--- src/rtl/camera_capture.sv ---
// camera_capture
//
// Upstream feeder of the detection state machine. Takes an RGB565 byte
// stream from the camera interface (already in the clk domain, qualified by
// byte_en), decimates it by DEC in both x and y, converts each kept pixel to
// 8-bit grey and writes it to frame memory. cap_done is high between
// completed frames and low while a frame is being written.
//
// Ports:
//   clk           system clock
//   rst           synchronous, active-high reset
//   byte_en       one-cycle strobe: cam_data holds a valid camera byte
//   vsync         frame sync, high = vertical blanking
//   href          line valid, bytes count only while high
//   cam_data      camera byte (first = RGB565[15:8], second = [7:0])
//   write_en_out  one-cycle memory write strobe
//   wr_addr       memory write address
//   wr_data       grey pixel
//   cap_done      high = last frame complete, no frame in progress
//   frame_err     high = last frame wrote a pixel count other than OUT_PIXELS

module camera_capture #(
    parameter int SRC_WIDTH  = 640,
    parameter int SRC_HEIGHT = 480,
    parameter int DEC        = 4,
    parameter int OUT_PIXELS = 19200
) (
    input  logic        clk,
    input  logic        rst,
    input  logic        byte_en,
    input  logic        vsync,
    input  logic        href,
    input  logic [7:0]  cam_data,
    output logic        write_en_out,
    output logic [14:0] wr_addr,
    output logic [7:0]  wr_data,
    output logic        cap_done,
    output logic        frame_err
);

    // Counter widths: x and line counters saturate at the source size, the
    // pixel count must reach OUT_PIXELS (up to 32768) so it needs 16 bits.
    localparam int XW = $clog2(SRC_WIDTH + 1);
    localparam int LW = $clog2(SRC_HEIGHT + 1);

    localparam logic [XW-1:0] SRC_WIDTH_X  = XW'(SRC_WIDTH);
    localparam logic [LW-1:0] SRC_HEIGHT_L = LW'(SRC_HEIGHT);
    localparam logic [XW-1:0] DEC_MASK_X   = XW'(DEC - 1);
    localparam logic [LW-1:0] DEC_MASK_L   = LW'(DEC - 1);
    localparam logic [15:0]   OUT_PIX_C    = 16'(OUT_PIXELS);

    typedef enum logic [1:0] {
        WAIT_SYNC = 2'd0,
        ACTIVE    = 2'd1,
        DONE      = 2'd2
    } state_t;

    state_t        state_q, state_d;
    logic          vsync_prev_q, href_prev_q;
    logic [XW-1:0] x_q, x_d;
    logic [LW-1:0] line_q, line_d;
    logic          phase_q, phase_d;
    logic [7:0]    hi_q, hi_d;
    logic [15:0]   pix_cnt_q, pix_cnt_d;
    logic          write_en_q, write_en_d;
    logic [14:0]   wr_addr_q, wr_addr_d;
    logic [7:0]    wr_data_q, wr_data_d;
    logic          cap_done_q, cap_done_d;
    logic          frame_err_q, frame_err_d;

    logic          vsync_rise, vsync_fall, href_rise, href_fall;
    logic [XW-1:0] x_cur;
    logic          phase_cur;
    logic          keep;
    logic [15:0]   pix_cnt_nxt;
    logic [15:0]   pixel;
    logic [7:0]    r8, g8, b8;
    logic [9:0]    grey_sum;

    // Edges are always taken against the registered copies of vsync/href.
    assign vsync_rise = ~vsync_prev_q &  vsync;
    assign vsync_fall =  vsync_prev_q & ~vsync;
    assign href_rise  = ~href_prev_q  &  href;
    assign href_fall  =  href_prev_q  & ~href;

    // Grey conversion: channels expanded to 8 bits by bit replication, then
    // (r + 2g + b) / 4, which fits in 10 bits without overflow.
    always_comb begin
        pixel    = {hi_q, cam_data};
        r8       = {pixel[15:11], pixel[15:13]};
        g8       = {pixel[10:5], pixel[10:9]};
        b8       = {pixel[4:0], pixel[4:2]};
        grey_sum = {2'b00, r8} + {1'b0, g8, 1'b0} + {2'b00, b8};
    end

    // A line start resets x and the byte phase in the same cycle, so a byte
    // arriving together with the href rising edge is already the first byte.
    always_comb begin
        x_cur     = href_rise ? '0 : x_q;
        phase_cur = href_rise ? 1'b0 : phase_q;
        keep      = ((x_cur & DEC_MASK_X) == '0) &&
                    ((line_q & DEC_MASK_L) == '0) &&
                    (x_cur < SRC_WIDTH_X) &&
                    (line_q < SRC_HEIGHT_L) &&
                    (pix_cnt_q < OUT_PIX_C);
    end

    always_comb begin
        state_d     = state_q;
        x_d         = x_q;
        line_d      = line_q;
        phase_d     = phase_q;
        hi_d        = hi_q;
        pix_cnt_d   = pix_cnt_q;
        pix_cnt_nxt = pix_cnt_q;
        write_en_d  = 1'b0;
        wr_addr_d   = wr_addr_q;
        wr_data_d   = wr_data_q;
        cap_done_d  = cap_done_q;
        frame_err_d = frame_err_q;

        case (state_q)
            WAIT_SYNC, DONE: begin
                if (vsync_fall) begin
                    wr_addr_d  = '0;
                    line_d     = '0;
                    x_d        = '0;
                    phase_d    = 1'b0;
                    pix_cnt_d  = '0;
                    cap_done_d = 1'b0;
                    state_d    = ACTIVE;
                end
            end

            ACTIVE: begin
                x_d     = x_cur;
                phase_d = phase_cur;

                if (byte_en && href) begin
                    if (!phase_cur) begin
                        hi_d    = cam_data;
                        phase_d = 1'b1;
                    end else begin
                        phase_d = 1'b0;
                        if (keep) begin
                            write_en_d  = 1'b1;
                            wr_addr_d   = pix_cnt_q[14:0];
                            wr_data_d   = 8'(grey_sum >> 2);
                            pix_cnt_nxt = pix_cnt_q + 16'd1;
                        end
                        if (x_cur < SRC_WIDTH_X) begin
                            x_d = x_cur + 1'b1;
                        end
                    end
                end
                pix_cnt_d = pix_cnt_nxt;

                // A half pixel left at the end of a line is dropped.
                if (href_fall) begin
                    phase_d = 1'b0;
                    if (line_q < SRC_HEIGHT_L) begin
                        line_d = line_q + 1'b1;
                    end
                end

                // The error check uses the count including a pixel completed
                // in this very cycle, whose write appears one cycle later.
                if (vsync_rise) begin
                    cap_done_d  = 1'b1;
                    frame_err_d = (pix_cnt_nxt != OUT_PIX_C);
                    state_d     = DONE;
                end
            end

            default: begin
                state_d = WAIT_SYNC;
            end
        endcase
    end

    // vsync_prev_q resets to 0, so a frame already running at reset never
    // produces a falling edge and is skipped.
    always_ff @(posedge clk) begin
        if (rst) begin
            state_q      <= WAIT_SYNC;
            vsync_prev_q <= 1'b0;
            href_prev_q  <= 1'b0;
            x_q          <= '0;
            line_q       <= '0;
            phase_q      <= 1'b0;
            hi_q         <= '0;
            pix_cnt_q    <= '0;
            write_en_q   <= 1'b0;
            wr_addr_q    <= '0;
            wr_data_q    <= '0;
            cap_done_q   <= 1'b0;
            frame_err_q  <= 1'b0;
        end else begin
            state_q      <= state_d;
            vsync_prev_q <= vsync;
            href_prev_q  <= href;
            x_q          <= x_d;
            line_q       <= line_d;
            phase_q      <= phase_d;
            hi_q         <= hi_d;
            pix_cnt_q    <= pix_cnt_d;
            write_en_q   <= write_en_d;
            wr_addr_q    <= wr_addr_d;
            wr_data_q    <= wr_data_d;
            cap_done_q   <= cap_done_d;
            frame_err_q  <= frame_err_d;
        end
    end

    assign write_en_out = write_en_q;
    assign wr_addr      = wr_addr_q;
    assign wr_data      = wr_data_q;
    assign cap_done     = cap_done_q;
    assign frame_err    = frame_err_q;

endmodule

--- config.mk ---
export PLATFORM = asap7
export DESIGN_NAME = camera_capture
export DESIGN_NICKNAME = d
export VERILOG_FILES = /design/src/rtl/camera_capture.sv
export SDC_FILE = /design/constraint.sdc
export NUM_CORES = 1
export LEC_CHECK = 0
export ABC_AREA = 1
export BUFFER_PORTS_ARGS = -buffer_cell BUFx3_ASAP7_75t_R
export CORE_ASPECT_RATIO = 0.7
export CORE_MARGIN = 1
export CORE_UTILIZATION = 35
export CORNER = WC
export DETAILED_ROUTE_END_ITERATION = 12
export SLEW_MARGIN = 25
export SYNTH_ARGS = -nofsm -noshare
export SYNTH_HDL_FRONTEND = slang
export SYNTH_SLANG_ARGS = --single-unit
--- constraint.sdc ---
# times in ps, capacitances in fF
create_clock -name clk -period 790 [get_ports clk]
set_input_delay 79 -clock clk [delete_from_list [all_inputs] [get_ports clk]]
set_output_delay 79 -clock clk [all_outputs]
set_load 1 [all_outputs]
Yosys cells after proc, flatten, opt, wreduce, memory -nomap -nowiden
Cells that the tools add are included. Widths: inputs -> output; s select.

ROM bits: 0. RAM bits: 0. Logic and storage cells: 94. Output and inout bits: 26. Latch bits: 0. Memories: 0. Register bits: 74. Input bits: 13.

Muxes and demuxes: 33. Magnitude comparators: 3. Shifts and indexed selects: 0. Reduce and logical (&&, ||, !) cells: 19. Bitwise logic cells: 11. Multipliers: 0. $add $sub $neg: 5. Eq/ne operators: 10. Div/mod/pow operators: 0.

Operators by type and width (number): $mux 16 (5); $mux 15 (4); $mux 10 (5); $pmux 16 s2 (1); $pmux 15 s2 (1); $mux 9 (3); $pmux 10 s2 (1); $pmux 9 s2 (1); $add 16x1->16 const B (1); $lt 16x15->1 const B (1); $ne 16x15->1 const B (1); $ne 2x2->1 const B (7); $add 10x1->10 const B (1); $add 10x8->10 (1); $add 8x9->10 (1); $logic_not 10->1 (1); $lt 10x10->1 const B (1); $add 9x1->9 const B (1); $logic_not 9->1 (1); $lt 9x9->1 const B (1); $reduce_and 4->1 (2); $mux 1 (7); $not 1->1 (7); $reduce_and 2->1 (3); 13 further kinds (23).

Depth between registers and ports, before layout
Gate-level depths: netlist of the first run.

Depth in word-level cells: 13. Mapped depth: 13. Mapped depth without buffers: 13.

Least setup slack after synthesis of the first run
Ideal clock, no wire load.

Kind: register to register. Start: register hi_q[1]. End: register wr_data_q[7], in the netlist wr_data[7]. Path buffers: 1. Arrival time: 617.9 ps. Library setup time: 8.5 ps. Clock period less this slack: 626.4 ps. Slack: 163.6 ps. Stages on the path, launching flop included: 13. Data required time: 781.5 ps. Path through: DFFHQNx1 > FAx1 > AND3x1 > FAx1 > INVx1 > FAx1 > FAx1 > NAND2x1 > AO22x1 > NOR2x1 > OA22x2 > OA211x2 > BUFx2.

Longest elaborated chain between the ends: 2.

Ends and longest elaborated chain: from (decl) (line 63) `logic [7:0] hi_q, hi_d;`; from (signal assigned) (line 205) `hi_q <= hi_d;`; $add 8x9->10 (line 93) `grey_sum = {2'b00, r8} + {1'b0, g8, 1'b0} + {2'b00, b8};`; $add 10x8->10 (line 93); to (signal assigned) (line 209) `wr_data_q <= wr_data_d;`; to (decl) (line 67) `logic [7:0] wr_data_q, wr_data_d;`.

No other way between the ends. A chain may end at the register's enable or synchronous reset.

Worst setup path after layout of the first run
Same ends and word-level chain as after synthesis.

==> impl_metrics.yaml, run 1 <==
outcome:
  outcome: "finished, final reports clean"
power:
  p_seq_share_pct: 53.5
  power_frac_comb_pct: 12.9
  p_switching_mw: 0.0429
  power_density_nw_per_um2: 2400
  total_leakage_power_nw: 908
  switching_share_pct: 25.4
  p_int_mw: 0.125
  clkPwrFrac_pct: 33.6
  power_mw: 0.168
  vdd_drop_max_mv: 1.02
grt:
  grt_remaining_overflow: 0
  grt_pass1_vias: 4091
  grt_pass1_wl_um: 1950
  grt_usage_pct: 6.05
  grt_max_degree: 45
route:
  wl_m2_um: 547
  drc: 0
  viasPerCell: 6.63
  post_drt_wl_per_cell_um: 1.81
  top_layer: "M5"
  dr.pass1.iters: 3
  wl_m3_um: 530
  drtAntennaViolNets: 0
  via_count: 4372
  wl_m4_um: 88
  routed_wirelength_um: 1190
  drtIter0Drc: 113
logic_synthesis:
  synth-simple-area-share_pct: 29.1
  synthAdderAreaFrac_pct: 3.09
  synth_common_cells: "100 x INVx1, 74 x DFFHQNx1, 66 x NAND2x1"
  yosysUniqueCellTypes: 37
  yosysWarnings: 1
  synth.most_common_cell: "INVx1"
  synth_compound_area_share_pct: 19.5
  ys.flop_type: "DFFHQNx1"
  syn_area_um2: 66.1
  synth_area_leaders: "DFFHQNx1 33%, NAND2x1 8.7%, INVx1 6.6%, NOR2x1 6.0%, BUFx2 4.4%"
  synth_xor_area_share_pct: 2.91
  syn_nets: 589
  ys_seq_elements: 74
  synth_area_per_cell_um2: 0.117
  async_flop_share_pct: 0
  synth_comb_area_leader: "simple AND/OR/NAND/NOR gates"
  synth.top_cell.area_share_pct: 32.6
  ys_seq_area_share_pct: 32.6
  synth_top_area_cell: "DFFHQNx1"
  postSynthCellCount: 566
clock_tree:
  cts_tree: "done"
  clock_path_buffers: 2
  h-tree-depth: 3
  clock-sinks: 74
  ctsHoldBuffers: 0
  cts.clk_slew.worst_paths_ps: 36
  cts-buffers-inserted: 9
  clock_latency_ps: 95
  post_cts_resized: 0
  cts_setup_buffers: 0
  root_buffer: "BUFx4"
timing:
  setup_tns_ps: 0
  fin_crit_sh_pct: 80.9
  max_freq_mhz: 1560
  worst_pin_slew_ps: 203
  finClkSkew_ps: 6.72
  hold_violations: 0
  setup_viol: 0
  slew_viol_final: 0
  maxSlewHeadroom_pct: 36.6
  period_needed_ps: 639
  setup_ws_ps: 151
  rsz0062_at_grt: "no"
floorplanning:
  coreArea_um2: 186
  die-area_um2: 249
  die_y_um: 13.5
  die_w_um: 18.4
  initial_core_util_pct: 35.7
  row_count: 42
  num_io_pins: 39
placed_design:
  post-place-ws_ps: 157
  io_buffers: 38
  globalplace.congestion: 0.567
  dpl.hpwl_um: 887
  placed_cells: 642
layout:
  drive_gt1_share_pct: 23.1
  final_cells: 659
  fin_util_pct: 37.8
  antenna_cells: 0
  fin_nets: 594
  synthToLayoutAreaGrowth_pct: 5.97
setup_path:
  worstPathCellList: "FAx1 > AND3x1 > FAx1 > INVx1 > FAx1 > FAx1 > NAND2x1 > AO22x1 > NOR2x1 > OA22x2 > OA211x2"
  path_max_fanout: 3
  crit_arrival_ps: 728
  start_kind: "register"
  endpoint_kind: "register"
  required_ps: 879
  reg2reg_depth: 11
  critPathMostFrequentCell: "FAx1"
  cpMaxStageDelayCell: "DFFHQNx1"
  max_stage_delay_ps: 114
  worstSetupPathType: "register to register"
flow_run:
  drv_cap: 0
worst_hold_path:
  whs_path_depth: 3
  hp-class: "primary input to register"
==> per-layer routing <==
| layer | vias up | track usage (%) |
|---|---|---|
| M1 | 1773 | - |
| M2 | 2388 | 15.1 |
| M3 | 178 | 10.8 |
| M4 | 33 | 2.23 |
| M5 | 0 | 1.56 |
| M6 | 0 | 0 |
| M7 | - | 0 |
==> power by group through the flow <==
stage	Sequential [mW]	Clock, mW	Combinational, mW
after floorplan	0.0934	0	0.0182
after global placement	0.0937	0	0.0212
after detailed placement	0.0937	0	0.0215
after CTS	0.0902	0.0580	0.0215
after global routing	0.0901	0.0606	0.0229
final	0.0902	0.0566	0.0217
==> critical path, delay by kind of cell (launching register included) <==
kind,cells,cell delay [ps]
fa+ha+maj,4,261
compound gates,3,135
flops,1,114
simple gates,3,95
buf+inv,1,28
==> final timing paths <==
path | from | end | slack (ps)
max | hi_q[1] | wr_data[7] | 151
min reg2reg | line_q[4] | line_q[4] | 92
max reg2reg | hi_q[1] | wr_data[7] | 151
min | vsync | vsync_prev_q | 13
==> cells by family after synthesis <==
logic type,after synthesis
AND/OR/NAND/NOR,202
buffers and inverters,151
AO/OA/AOI/OAI,117
flip-flops,74
XOR/XNOR,12
adder cells (fa/ha/maj),10
==> layout make-up <==
| cell class | instances | area (um2) |
|---|---|---|
| tap | 84 | 2.45 |
| sequential | 74 | 21.6 |
| timing repair buffer | 43 | 3.83 |
| multi-input combinational | 341 | 36.1 |
| clock inverter | 1 | 0.0729 |
| clock buffer | 14 | 1.55 |
| inverter | 102 | 4.52 |
| fill | 917 | 115 |
==> metrics by stage <==
stage / instance area [um2] / hold WS, ps
final: 70.1 / 13.4
after global routing: 70.1 / 8.86
after CTS: 69.8 / 10.0
after detailed placement: 68.2 / 92.1
after global placement: 68.2 / 90.7
after floorplan: 66.1 / 87.0
==> state kept, by name (all words and copies together), names as in the netlist <==
| signal | cells |
|---|---|
| pix_cnt_q | 16 |
| x_q | 10 |
| wr_data | 8 |
| line_q | 9 |
| href_prev_q | 1 |
| write_en_out | 1 |
| wr_addr | 15 |
| state_q | 2 |
| cap_done | 1 |
| phase_q | 1 |
| hi_q | 8 |
| frame_err | 1 |
| vsync_prev_q | 1 |
==> layout by cell type, fill, tap and decap left out, types with 2 or more instances in the layout <==
cell      count
AOI21x1      24
INVx2         2
BUFx2         4
XOR2x2       12
AOI22x1       2
AND3x1       28
BUFx4         9
AND2x2       18
NAND2x2       6
OA22x2        2
DFFHQNx1     74
OA21x2       11
NOR2x2        2
NOR3x1        5
OR3x1        18
BUFx3        38
NAND2x1      66
NOR2x1       45
INVx1        99
AO32x1       11
AND2x4        2
OA211x2      17
FAx1         10
AO21x1       29
BUFx6f        2
BUFx4f        3
AO22x1        2
OAI21x1      17
INVx3         2
NAND3x1       6
Note: power is estimated with default switching activity, not from simulation.
==> run 2: changes to the inputs <==
==> constraint.sdc (replaced) <==
# times in ps, capacitances in fF
create_clock -name clk -period 536 [get_ports clk]
set_input_delay 53.6 -clock clk [delete_from_list [all_inputs] [get_ports clk]]
set_output_delay 53.6 -clock clk [all_outputs]
set_load 1 [all_outputs]
==> run 2 against run 1 <==
The flow now finishes with violations (negative setup slack). Flip-flop and latch count unchanged. Register-to-register slack lost 190 ps. First-iteration DRC count is 11% lower. Largest power group unchanged.
==> impl_metrics.yaml, run 2 (synthesis results as in run 1) <==
power:
  total_leakage_power_nw: 959
  clkPwrFrac_pct: 39.3
  p_int_mw: 0.208
  p_seq_share_pct: 48.5
  switching_share_pct: 23.7
  power_frac_comb_pct: 12.2
  p_switching_mw: 0.0648
  vdd_drop_max_mv: 1.93
  power_density_nw_per_um2: 3770
setup_path:
  endpoint_kind: "register"
  crit_arrival_ps: 666
  reg2reg_depth: 11
  required_ps: 624
  worstPathCellList: "FAx1 > AND3x1 > FAx1 > INVx1 > FAx1 > FAx1 > NAND2x1 > AO22x2 > NOR2x1 > OA22x2 > OA211x2"
  max_stage_delay_ps: 95
  path_max_fanout: 3
  critPathMostFrequentCell: "FAx1"
  cpMaxStageDelayCell: "DFFHQNx1"
  start_kind: "register"
  worstSetupPathType: "register to register"
route:
  drtIter0Drc: 101
  dr.pass1.iters: 4
  routed_wirelength_um: 1250
  drc: 0
  via_count: 4430
  drtAntennaViolNets: 0
  viasPerCell: 6.48
  post_drt_wl_per_cell_um: 1.82
floorplanning:
  initial_core_util_pct: 35.7
  num_io_pins: 39
  row_count: 42
  die_y_um: 13.5
  coreArea_um2: 186
  die-area_um2: 249
  die_w_um: 18.4
timing:
  hold_violations: 0
  setup_tns_ps: -146
  setup_viol: 5
  max_freq_mhz: 1730
  maxSlewHeadroom_pct: 29.0
  holdWs_ps: 10.1
  setup_ws_ps: -42.2
  period_needed_ps: 578
  rsz0062_at_grt: "yes"
  fin_crit_sh_pct: 108
  worst_pin_slew_ps: 227
  finClkSkew_ps: 6.03
  slew_viol_final: 0
worst_hold_path:
  hp-class: "primary input to register"
  whs_path_depth: 2
grt:
  grt_remaining_overflow: 0
  grt_usage_pct: 6.28
  grt_pass1_vias: 4145
  grt_max_degree: 45
  grt_pass1_wl_um: 2010
clock_tree:
  cts.clk_slew.worst_paths_ps: 34
  cts_setup_buffers: 0
  clock-sinks: 74
  root_buffer: "BUFx4"
  clock_path_buffers: 2
  cts-buffers-inserted: 9
  clock_latency_ps: 94
  h-tree-depth: 3
  cts_tree: "done"
layout:
  max_flop_register: "pix_cnt_q"
  largest_register_ff_count: 16
  fin_nets: 618
  drive_gt1_share_pct: 26.7
  synthToLayoutAreaGrowth_pct: 9.57
  antenna_cells: 0
  mostFrequentLayoutCells: "98 x INVx1, 74 x DFFHQNx1, 66 x NAND2x1"
  nFillCells: 895
  final_common_cell: "INVx1"
  stdcell_area_um2: 72.5
  fin_util_pct: 39.1
outcome:
  violations: "negative setup slack"
  outcome: "finished with violations"
placed_design:
  dpl.hpwl_um: 950
  io_buffers: 38
  dpl_cell_area_um2: 69.9
  globalplace.congestion: 0.579
flow_run:
  drv_cap: 0
-- run 2: worst max-delay path: cells and delay by family (launching register included) --
| family | cells | cell delay (ps) |
|---|---|---|
| flops | 1 | 95 |
| buf+inv | 1 | 30 |
| compound gates | 3 | 126 |
| fa+ha+maj | 4 | 237 |
| simple gates | 3 | 84 |
-- run 2: final timing paths --
check              start          to  slack, ps
min reg2reg    line_q[4]   line_q[4]         91
max              hi_q[1]  wr_data[7]        -42
max reg2reg      hi_q[1]  wr_data[7]        -42
min          cam_data[1]     hi_q[1]         10
-- run 2: stage by stage --
| step | setup slack (ps) | power, mW | cells |
|---|---|---|---|
| global placement | -34.7 | 0.171 | 664 |
| CTS | -45.7 | 0.275 | 681 |
| finish | -42.2 | 0.273 | 684 |
| global route | -63.5 | 0.281 | 684 |
| detailed placement | -40.0 | 0.171 | 664 |
| floorplan | -69.8 | 0.164 | 566 |
-- run 2: repair_timing --
item	in CTS	in global routing
endpoints found under the setup margin	5	6
gates resized for setup	2	0
endpoints found under the hold margin	2	3
hold buffers	1	3
cloned	0	0
-- run 2: power groups by stage --
stage / Sequential, mW / Clock [mW] / Combinational (mW)
global placement: 0.138 / 0 / 0.0328
finish: 0.133 / 0.108 / 0.0334
detailed placement: 0.138 / 0 / 0.0330
CTS: 0.133 / 0.109 / 0.0333
floorplan: 0.138 / 0 / 0.0266
global route: 0.133 / 0.113 / 0.0352
-- run 2: per-layer routing --
layer | vias up | wire, um | track usage (%)
M3 | 166 | 560 | 11.4
M6 | 0 | 0 | 0
M2 | 2411 | 573 | 15.4
M7 | - | 0 | 0
M4 | 33 | 81 | 2.07
M5 | 0 | 31 | 1.84
M1 | 1820 | - | -
-- run 2: layout make-up --
class / count / area (um2) / share of cell area, %
Clock buffer: 15 / 2.20 / 3.04
Tap cell: 84 / 2.45 / 3.38
Timing Repair Buffer: 67 / 5.53 / 7.62
Inverter: 102 / 4.53 / 6.26
Clock inverter: 1 / 0.0729 / 0.101
Sequential cell: 74 / 21.6 / 29.8
Multi-Input combinational cell: 341 / 36.1 / 49.8
==> run 3: changes to the inputs <==
--- a/config.mk
+++ b/config.mk
@@ -12,6 +12,8 @@
 export CORE_UTILIZATION = 35
 export CORNER = WC
 export DETAILED_ROUTE_END_ITERATION = 12
+export GPL_ROUTABILITY_DRIVEN = 0
+export SETUP_SLACK_MARGIN = 30.0
 export SLEW_MARGIN = 25
 export SYNTH_ARGS = -nofsm -noshare
 export SYNTH_HDL_FRONTEND = slang
==> run 3 against run 2 <==
The flow still finishes with violations (negative setup slack). Clock skew is 0.20 ps higher. Largest power group unchanged. Critical endpoint unchanged. Via count up 0.68%. Die area unchanged.
==> impl_metrics.yaml, run 3 (synthesis results as in run 1) <==
layout:
  final_common_cell: "INVx1"
  mostFrequentLayoutCells: "98 x INVx1, 74 x DFFHQNx1, 65 x NAND2x1"
  multiInputGateArea_um2: 36.4
  nFillCells: 899
  synthToLayoutAreaGrowth_pct: 10.9
  seqCellArea_um2: 21.6
  fin_util_pct: 39.5
  fin_nets: 626
  largest_register_ff_count: 16
  max_flop_register: "pix_cnt_q"
  final_cells: 692
  drive_gt1_share_pct: 28.0
  antenna_cells: 0
timing:
  setup_viol: 5
  max_freq_mhz: 1730
  rsz0062_at_grt: "yes"
  maxSlewHeadroom_pct: 29.1
  finClkSkew_ps: 6.23
  period_needed_ps: 578
  setup_ws_ps: -42.3
  worst_pin_slew_ps: 227
  hold_violations: 0
  slew_viol_final: 0
  fin_crit_sh_pct: 108
clock_tree:
  h-tree-depth: 3
  cts.clk_slew.worst_paths_ps: 34
  root_buffer: "BUFx4"
  cts_tree: "done"
  clock_path_buffers: 2
  cts-buffers-inserted: 9
  clock_latency_ps: 94
  clock-sinks: 74
grt:
  grt_pass1_vias: 4152
  grtUsagem3_pct: 11.5
  grt.busiest_layer: "M2"
  grtUsagem2_pct: 15.4
  grt_max_degree: 45
  grt_pass1_wl_um: 2020
  m4_usage_pct: 2.07
  grt_remaining_overflow: 0
  grt_usage_pct: 6.29
floorplanning:
  die-area_um2: 249
  die_y_um: 13.5
  num_io_pins: 39
  initial_core_util_pct: 35.7
  coreArea_um2: 186
  row_count: 42
  die_w_um: 18.4
worst_hold_path:
  hp-class: "primary input to register"
  whs_path_depth: 2
  holdPathEnd: "hi_q[1]"
  worstHoldStart: "cam_data[1]"
setup_path:
  r2r_start: "hi_q[1]"
  crit_arrival_ps: 666
  reg2reg_depth: 11
  required_ps: 624
  rrSetupSlack_ps: -42
  path_max_fanout: 3
  start_kind: "register"
  r2r_end: "wr_data[7]"
  worstSetupPathType: "register to register"
  endpoint_kind: "register"
power:
  p_switching_mw: 0.0649
  clkPwrFrac_pct: 39.2
  vdd_drop_max_mv: 1.93
  power_density_nw_per_um2: 3730
  switching_share_pct: 23.7
  total_leakage_power_nw: 978
  p_int_mw: 0.208
  p_seq_share_pct: 48.3
  power_frac_comb_pct: 12.5
route:
  drtAntennaViolNets: 0
  post_drt_wl_per_cell_um: 1.82
  via_count: 4460
  dr.pass1.iters: 4
  drtIter0Drc: 118
  routed_wirelength_um: 1260
  drc: 0
  viasPerCell: 6.45
placed_design:
  dpl.hpwl_um: 950
  placed_cells: 664
  post-place-ws_ps: -40.0
  io_buffers: 38
outcome:
  violations: "negative setup slack"
  outcome: "finished with violations"
flow_run:
  drv_cap: 0
run 3: cell types whose count changed in the layout (fill, tap and decap cells not counted), sizes merged:
cell and change:
BUF +8
run 3: through the flow:
| stage | power (mW) | hold slack (ps) | setup TNS [ps] | area [um2] |
|---|---|---|---|---|
| 2_1_floorplan | 0.164 | 61.6 | -226 | 66.2 |
| 3_3_place_gp | 0.171 | 90.6 | -139 | 69.9 |
| 3_5_place_dp | 0.171 | 91.7 | -164 | 69.9 |
| 4_1_cts | 0.275 | 0.743 | -160 | 72.4 |
| 5_1_grt | 0.282 | 0.504 | -255 | 73.4 |
| 6_report | 0.274 | 10.1 | -146 | 73.4 |
run 3: repair_timing:
item | 4_1_cts | 5_1_grt
setup buffers | 2 | 6
gates resized for setup | 3 | 4
endpoints found under the hold margin | 2 | 3
setup endpoints to repair | 12 | 22
hold buffers | 1 | 3
pin swaps | 0 | 1
run 3: metal layers:
metal	part of all wire (%)	up-vias	wire length, um
M7	0	-	0
M2	46	2427	572
M6	0	0	0
M3	45	164	565
M5	2.5	0	31
M4	6.9	34	87
M1	-	1835	-
run 3: power groups by stage:
stage          clock [mW]  sequential, mW  combinational, mW
2_1_floorplan           0           0.138             0.0266
3_3_place_gp            0           0.138             0.0328
3_5_place_dp            0           0.138             0.0330
4_1_cts             0.109           0.132             0.0337
5_1_grt             0.113           0.132             0.0362
6_report            0.107           0.132             0.0343
run 3: area by class of cell:
cell class | instances | share of cell area [%]
sequential | 74 | 29.4
clock buffer | 15 | 3.00
multi-input combinational | 341 | 49.6
clock inverter | 1 | 0.0994
tap | 84 | 3.34
timing repair buffer | 75 | 8.37
inverter | 102 | 6.18
run 3: worst max path at each step:
stage,startpoint,end,slack (ps),cells after the start
after global placement,cam_data[3],wr_data[6],-35,13
after CTS,hi_q[1],wr_data[7],-46,11
after global routing,hi_q[1],wr_data[7],-64,11
final,hi_q[1],wr_data[7],-42,11
after detailed placement,cam_data[3],wr_data[5],-40,12
after floorplan,hi_q[1],wr_data[7],-70,12
run 3: worst max-delay path, stage by stage (launching register included):
cell and delay (ps):
DFFHQNx1 95, FAx1 85, AND3x1 37, FAx1 33, INVx1 30, FAx1 65
FAx1 54, NAND2x1 31, AO22x2 40, NOR2x1 17, OA22x2 38, OA211x2 48
